### config.mk
export PLATFORM = ihp-sg13g2
export DESIGN_NAME = qreg_uart_tx
export DESIGN_NICKNAME = d
export VERILOG_FILES = /design/src/rtl/qreg_uart_tx.sv
export SDC_FILE = /design/constraint.sdc
export NUM_CORES = 1
export LEC_CHECK = 0
export BUFFER_PORTS_ARGS = -buffer_cell sg13g2_buf_4
export CAP_MARGIN = 0
export CELL_PAD_IN_SITES_DETAIL_PLACEMENT = 0
export CELL_PAD_IN_SITES_GLOBAL_PLACEMENT = 1
export CORE_ASPECT_RATIO = 0.9
export CORE_MARGIN = 20
export CORE_UTILIZATION = 45
export CTS_CLUSTER_DIAMETER = 40
export DETAILED_ROUTE_END_ITERATION = 8
export MAX_ROUTING_LAYER = Metal4
export PLACE_DENSITY = 0.77
export SLEW_MARGIN = 20
export SYNTH_ARGS = -nofsm -noshare
export SYNTH_HDL_FRONTEND = slang
export SYNTH_SLANG_ARGS = --single-unit
### constraint.sdc
create_clock -name clk -period 1.5 [get_ports clk]
set_clock_uncertainty 0.05 [all_clocks]
set_input_delay 0.225 -clock clk [delete_from_list [all_inputs] [get_ports clk]]
set_output_delay 0.225 -clock clk [all_outputs]
set_load 0.005 [all_outputs]
### src/rtl/qreg_uart_tx.sv
// qreg_uart_tx: captures bytes written to the nic8 Q register into a small FIFO
// and serialises them on tx as 8N1 (or 8E1 when QREG_UART_PARITY_EN is defined).
// The CPU never stalls: a push into a full FIFO is dropped and sets a sticky flag.
module qreg_uart_tx #(
  parameter int CLKS_PER_BIT = 4,
  parameter int DEPTH        = 4
) (
  input  logic       clk,
  input  logic       reset,
  input  logic       load,
  input  logic [7:0] data,
  output logic       tx,
  output logic       empty,
  output logic       full,
  output logic       busy,
  output logic       overflow
);

  localparam int PW = $clog2(DEPTH);
  localparam int CW = PW + 1;
  localparam int TW = (CLKS_PER_BIT > 1) ? $clog2(CLKS_PER_BIT) : 1;

  localparam logic [CW-1:0] LP_DEPTH = CW'(DEPTH);
  localparam logic [CW-1:0] LP_CONE  = CW'(1);
  localparam logic [PW-1:0] LP_PONE  = PW'(1);
  localparam logic [TW-1:0] LP_TLAST = TW'(CLKS_PER_BIT - 1);
  localparam logic [TW-1:0] LP_TONE  = TW'(1);

  localparam logic [2:0] ST_IDLE   = 3'd0;
  localparam logic [2:0] ST_START  = 3'd1;
  localparam logic [2:0] ST_DATA   = 3'd2;
`ifdef QREG_UART_PARITY_EN
  localparam logic [2:0] ST_PARITY = 3'd3;
`endif
  localparam logic [2:0] ST_STOP   = 3'd4;

  logic [7:0]    r_mem [DEPTH];
  logic [PW-1:0] r_wptr;
  logic [PW-1:0] r_rptr;
  logic [CW-1:0] r_count;
  logic          r_ovf;

  logic [2:0]    r_state;
  logic [TW-1:0] r_timer;
  logic [2:0]    r_idx;
  logic [7:0]    r_shift;
  logic          r_tx;

  logic          w_push;
  logic          w_pop;
  logic          w_bit_end;
  logic [7:0]    w_head;
  logic [2:0]    w_next_idx;

  assign w_bit_end  = (r_timer == LP_TLAST);
  assign w_head     = r_mem[r_rptr];
  assign w_next_idx = r_idx + 3'd1;
  // Space is judged on the count before the edge, so a same-edge pop never frees room.
  assign w_push     = load && (r_count < LP_DEPTH);
  assign w_pop      = (r_count != '0) &&
                      ((r_state == ST_IDLE) || ((r_state == ST_STOP) && w_bit_end));

  assign tx       = r_tx;
  assign empty    = (r_count == '0);
  assign full     = (r_count == LP_DEPTH);
  assign busy     = (r_state != ST_IDLE);
  assign overflow = r_ovf;

  // FIFO storage: written on every accepted push; contents need no reset.
  always_ff @(posedge clk) begin
    if (w_push) begin
      r_mem[r_wptr] <= data;
    end
  end

  // FIFO pointers, occupancy count and sticky overflow flag.
  always_ff @(posedge clk) begin
    if (reset) begin
      r_wptr  <= '0;
      r_rptr  <= '0;
      r_count <= '0;
      r_ovf   <= 1'b0;
    end else begin
      if (w_push) begin
        r_wptr <= r_wptr + LP_PONE;
      end
      if (w_pop) begin
        r_rptr <= r_rptr + LP_PONE;
      end
      case ({w_push, w_pop})
        2'b10:   r_count <= r_count + LP_CONE;
        2'b01:   r_count <= r_count - LP_CONE;
        default: r_count <= r_count;
      endcase
      if (load && !w_push) begin
        r_ovf <= 1'b1;
      end
    end
  end

  // Transmitter FSM; tx is loaded with the value of the state being entered.
  always_ff @(posedge clk) begin
    if (reset) begin
      r_state <= ST_IDLE;
      r_timer <= '0;
      r_idx   <= '0;
      r_shift <= '0;
      r_tx    <= 1'b1;
    end else begin
      case (r_state)
        ST_IDLE: begin
          r_tx    <= 1'b1;
          r_timer <= '0;
          if (w_pop) begin
            r_shift <= w_head;
            r_state <= ST_START;
            r_tx    <= 1'b0;
          end
        end
        ST_START: begin
          if (w_bit_end) begin
            r_timer <= '0;
            r_idx   <= '0;
            r_state <= ST_DATA;
            r_tx    <= r_shift[0];
          end else begin
            r_timer <= r_timer + LP_TONE;
          end
        end
        ST_DATA: begin
          if (w_bit_end) begin
            r_timer <= '0;
            if (r_idx == 3'd7) begin
`ifdef QREG_UART_PARITY_EN
              r_state <= ST_PARITY;
              r_tx    <= ^r_shift;
`else
              r_state <= ST_STOP;
              r_tx    <= 1'b1;
`endif
            end else begin
              r_idx <= w_next_idx;
              r_tx  <= r_shift[w_next_idx];
            end
          end else begin
            r_timer <= r_timer + LP_TONE;
          end
        end
`ifdef QREG_UART_PARITY_EN
        ST_PARITY: begin
          if (w_bit_end) begin
            r_timer <= '0;
            r_state <= ST_STOP;
            r_tx    <= 1'b1;
          end else begin
            r_timer <= r_timer + LP_TONE;
          end
        end
`endif
        ST_STOP: begin
          if (w_bit_end) begin
            r_timer <= '0;
            // Chain straight into the next start bit when more data is queued.
            if (w_pop) begin
              r_shift <= w_head;
              r_state <= ST_START;
              r_tx    <= 1'b0;
            end else begin
              r_state <= ST_IDLE;
              r_tx    <= 1'b1;
            end
          end else begin
            r_timer <= r_timer + LP_TONE;
          end
        end
        default: begin
          r_state <= ST_IDLE;
          r_timer <= '0;
          r_tx    <= 1'b1;
        end
      endcase
    end
  end

endmodule

Word level (Yosys, flattened, before mapping) --
Memories as Yosys holds them, arrays and structs flattened. A register that Yosys moved wholly into a read port is not among the register bits. Index checks and enable logic that the tools add are counted.
Cells by class: bitwise gates (word level) 1, $lt $le $gt $ge 2, $add $sub $neg 6, multiplexer cells 27, equal/unequal tests 14, reductions and logical operators 19
Operators with widths (number):
- two-way mux 3 bit | 8
- two-way mux 8 bit | 2
- case mux 8 bit (2 select lines) | 1
- != test 2 bit (second input constant) | 6
- case mux 3 bit (2 select lines) | 2
- case mux 3 bit (4 select lines) | 1
- equality test 3 bit (second input constant) | 3
- two-way mux 1 bit | 9
- adder 2 x 1 -> 2 bit (second input constant) | 3
- adder 3 x 1 -> 3 bit (second input constant) | 2
- logical NOT 3 bit | 2
- nonzero test 2 bit | 3
- nonzero test 3 bit | 2
- OR reduction 3 bit | 2
- AND reduction 5 bit | 1
- equality test 2 bit (second input constant) | 2
- logical AND 1 bit | 4
- less-than comparator 3 x 4 -> 1 bit (second input constant) | 1
- two-way mux 2 bit | 2
- case mux 1 bit (4 select lines) | 1
- AND reduction 4 bit | 1
- binary-select mux 1 bit (select 3 bit) | 1
- equality test 3 x 1 -> 1 bit (second input constant) | 1
- equality test 3 x 2 -> 1 bit (second input constant) | 1
- 8 further kinds | 8
Storage, ports and cells: output and inout bits 5, word-level logic and storage cells 79, memories 1, RAM bits 32, flip-flop bits (word level) 25, bits of input ports 11
Memory list:
- r_mem | depth 4, width 8, read ports 1, clocked after memory_dff 1, write ports 1, line 37 | logic [7:0] r_mem [DEPTH];

Logic depth before layout (Yosys ltp) --
depth in word-level cells 7, depth in mapped cells 6, gate-level depth less buffers 5

Worst setup path after synthesis --
No wires, ideal clock.
kind input port to flip-flop, from input port load, to memory r_mem[0][0], setup slack 0.437 ns, library setup time 0.122 ns, stages 4, arrival time 0.891 ns, required time 1.328 ns, buffers on the path 0, cells stage by stage nor2b_2 -> inv_1 -> nor3_2 -> mux2_1
Between the ends: longest elaborated chain between the ends 3
Ends and longest elaborated chain:
- start: declaration | line 10 | input logic load,
- logical AND 1 bit | line 59 | assign w_push = load && (r_count < LP_DEPTH);
- two-way mux 1 bit | line 71 | if (w_push) begin
- two-way mux 1 bit (implied by the code) | line 72 | r_mem[r_wptr] <= data;
- end: declaration | line 37
No other way between the ends.

Worst setup path in the final report --
from register r_count[0], to register r_shift[3]
Between the ends: longest elaborated chain between the ends 5
Ends and longest elaborated chain:
- start: declaration | line 40 | logic [CW-1:0] r_count;
- start signal: assignment | line 91 | 2'b10: r_count <= r_count + LP_CONE;
- start signal: assignment | line 92 | 2'b01: r_count <= r_count - LP_CONE;
- start signal: assignment | line 93 | default: r_count <= r_count;
- nonzero test 3 bit * | line 60 | assign w_pop = (r_count != '0) &&
- logical AND 1 bit * | line 60
- two-way mux 8 bit *
- two-way mux 8 bit
- case mux 8 bit (2 select lines) *
- end signal: assignment | line 115 | r_shift <= w_head;
- end signal: assignment | line 165 | r_shift <= w_head;
- end: declaration | line 46 | logic [7:0] r_shift;
Mark *: on every way between the ends. The rest lies on a longest branch, timed or not. The select of a mux whose other input is x is not followed. A chain may end at the register's enable or synchronous reset.

==> results.md <==
- Outcome: finished, violations left
- Failing checks: fanout limit
- Ant diodes: 0
- Total global-route track usage: 7.36%
- Core region area: 10,600 µm²
- Share of cells above drive strength 1: around 13%
- Synth area leaders: dfrbpq_1, mux2_1, mux4_1
- Leak Pwr: 310 nW
- Xor-xnor portion of the synthesized cell area: 2.56%
- Synth Area per Inst: 21.1 µm²
- # Taps: 0
- Power per cell area: 866 nW/µm²
- DPL Wire Length: 5490 µm
- Synth top area share: 56.7%
- # port buffers: 15
- DR iter-0 viols: 51
- Worst-skew pair later-pin latency: about 0.33 ns
- Hold Path Class: primary input to register
- Area of the multi-input gates: 2050 µm²
- Max_cap viols: 0
- Simple-gate share of the synthesized area: 13.1%
- Fillers: 548
- CP Data Arrival Time: 1.40 ns
- Drt wl/cell: approximately 22 µm
- Maximum vdd drop: between 8 and 9 mV
- Worst-margin pin slew: 0.330 ns
- Total CTS buffers: 17
- Area Overhead vs Synth: 21.5%
- Slew Limit Fails: 0
- Synth Flop Type: dfrbpq_1
- Post-synth top cells: dfrbpq_1, mux2_1, nand2_1, nor2_1, a21oi_1
- First drt pass iteration count: 3
- Antenna violations before repair: 0
- Vias: 1,841
- Vias in the first global route: 2,067
- Compound-Gate Fraction of Synth Area: 6.52%
- Post-Place Cell Area: 5760 µm²
- Crit path time final: 1.25 ns
- Tcrit/Tclk final: 83.5%
- Sink Count: 59
- Fmax: 798 MHz
- Num rows: 25
- I/O pin cnt: 16
- Max-fanout violation count: 1
- Initial core utilization: between 40 and 50%
- Largest area contributor in the synthesized netlist: dfrbpq_1
- Final setup fails: 0
- Pwr Total: 5.36 mW
- Number of H-tree levels: 4
- Final hold viol count: 0
- Final instance area: 6190 µm²
- Crit Path Class: register to register
- Cell Area, Synth: 5090 µm²
- Synth Instances: 241
- First-pass GRT wire length: 12,600 µm
- CP startpoint kind: register
- Reg clk slew, reported paths: 0.03 ns
- Gpl congestion: approximately 0.58
- Mux share of post-synthesis cell area: between 15 and 20%
- RSZ-0062 raised after global routing: false
- DRT Wirelength: 7530 µm
- Final nets: 350
- Largest family of logic cells by synthesized area: multiplexers
- Pin count of the biggest net entering global routing: 17
- CP endpoint kind: register
- Die area: 21,400 µm²
- Clock Tree Root: buf_4
- Yosys cell types: 32
- FF+latch area: 2890 µm²
- Routed Antenna Nets: 0
- CTS tree: built
- Vias/cell: 5.38
- Flops & latches, synth: slightly below 60
- Chip height: 141 µm
- Crit-path max FO: 8
- Most common cell in the netlist: dfrbpq_1
- Post-CTS Setup Bufs: 0
- Register area share after synthesis: between 50% and 60%
- Aggregate global routing overflow: 0
- Worst Path Required: approximately 1.7 ns
- Clk buf depth: 2
- Fin Setup TNS: 0 ns
- Drt drc: 0
- Synth warn: 1
- Die Wd: 152 µm
- Rel. slew slack: 86.9%
critical path: stages, from the launching register on:
cell,delay (ns)
dfrbpq_1,0.26
nor2_2,0.07
a221oi_1,0.25
buf_1,0.15
buf_1,0.16
nand2_1,0.10
a21oi_1,0.08
path summary, 6_finish.rpt:
path | endpoint | slack, ns | depth (start not counted) | start
setup / recovery | r_shift[3]$_SDFFE_PP0P_ | 0.25 | 6 | r_count[0]$_SDFFE_PP0P_
hold / removal | r_mem[2][0]$_DFFE_PP_ | 0.05 | 2 | data[0]
setup reg to reg | r_shift[3]$_SDFFE_PP0P_ | 0.25 | 6 | r_count[0]$_SDFFE_PP0P_
hold reg to reg | r_timer[0]$_SDFF_PP0_ | 0.24 | 1 | r_timer[0]$_SDFF_PP0_
stage by stage:
stage / hold WS (ns) / worst slack, ns / util, % / instances
after global routing: 0.0209 / 0.0939 / 58.6 / 342
after floorplan: 0.218 / 0.437 / - / 299
after detailed placement: 0.235 / 0.191 / 54.5 / 319
after CTS: 0.0347 / 0.232 / 58.6 / 342
after global placement: 0.231 / 0.229 / 54.5 / 319
final: 0.0489 / 0.247 / 58.6 / 342
placed cells by master, fill, tap and decap left out, types with 2 or more instances in the layout:
master,instances
nor3_1,4
dfrbpq_1,59
xnor2_1,6
mux2_1,34
buf_4,16
a21oi_1,17
nand2_1,21
a221oi_1,3
nor2_2,3
a22oi_1,2
o21ai_1,11
xor2_1,3
nor2b_1,10
buf_1,14
tiehi,59
nand2b_1,3
or2_2,2
and2_1,3
inv_1,12
nand3_1,2
buf_2,3
nor3_2,2
buf_8,16
mux4_1,8
nor4_1,2
nor2_1,19
layout make-up:
cell class / instances / share of cell area, %
Clock buffer: 17 / 6.33
Multi-Input combinational cell: 162 / 33.2
Timing Repair Buffer: 33 / 5.86
Tie cell: 59 / 6.91
Clock inverter: 5 / 0.439
Inverter: 7 / 0.615
Sequential cell: 59 / 46.7
power breakdown:
group	total (mW)	switching [mW]	internal, mW
Combinational	1.01	0.413	0.593
Sequential	3.08	0.215	2.87
Clock	1.27	0.459	0.811
repair_timing:
item | in CTS | in global routing
resized for setup | 0 | 0
endpoints found under the hold margin | 2 | 0
hold buffers | 1 | 0
metal layers:
layer   up-vias  routed length (µm)  global-route usage [%]
Metal5        -                   0                       -
Metal4        0                  42                       0
Metal3       10                3250                    8.47
Metal2      800                4240                    13.2
Metal1     1031                   -                       -
cell families after synthesis:
kind of cell	Yosys count
muxes	42
and+or+nand+nor	77
xor gates and xnor gates	9
buffers and inverters	19
AOI/OAI and AO/OA	34
other	1
DFF	59
sequential cells by signal, indices dropped and copies added, names as in the netlist, named ones only:
register / count
r_mem: 32
r_count: 3
r_wptr: 2
r_rptr: 2
r_state: 3
tx: 1
r_timer: 2
overflow: 1
r_idx: 3
r_shift: 8
Power figures use the tool's default switching activity.
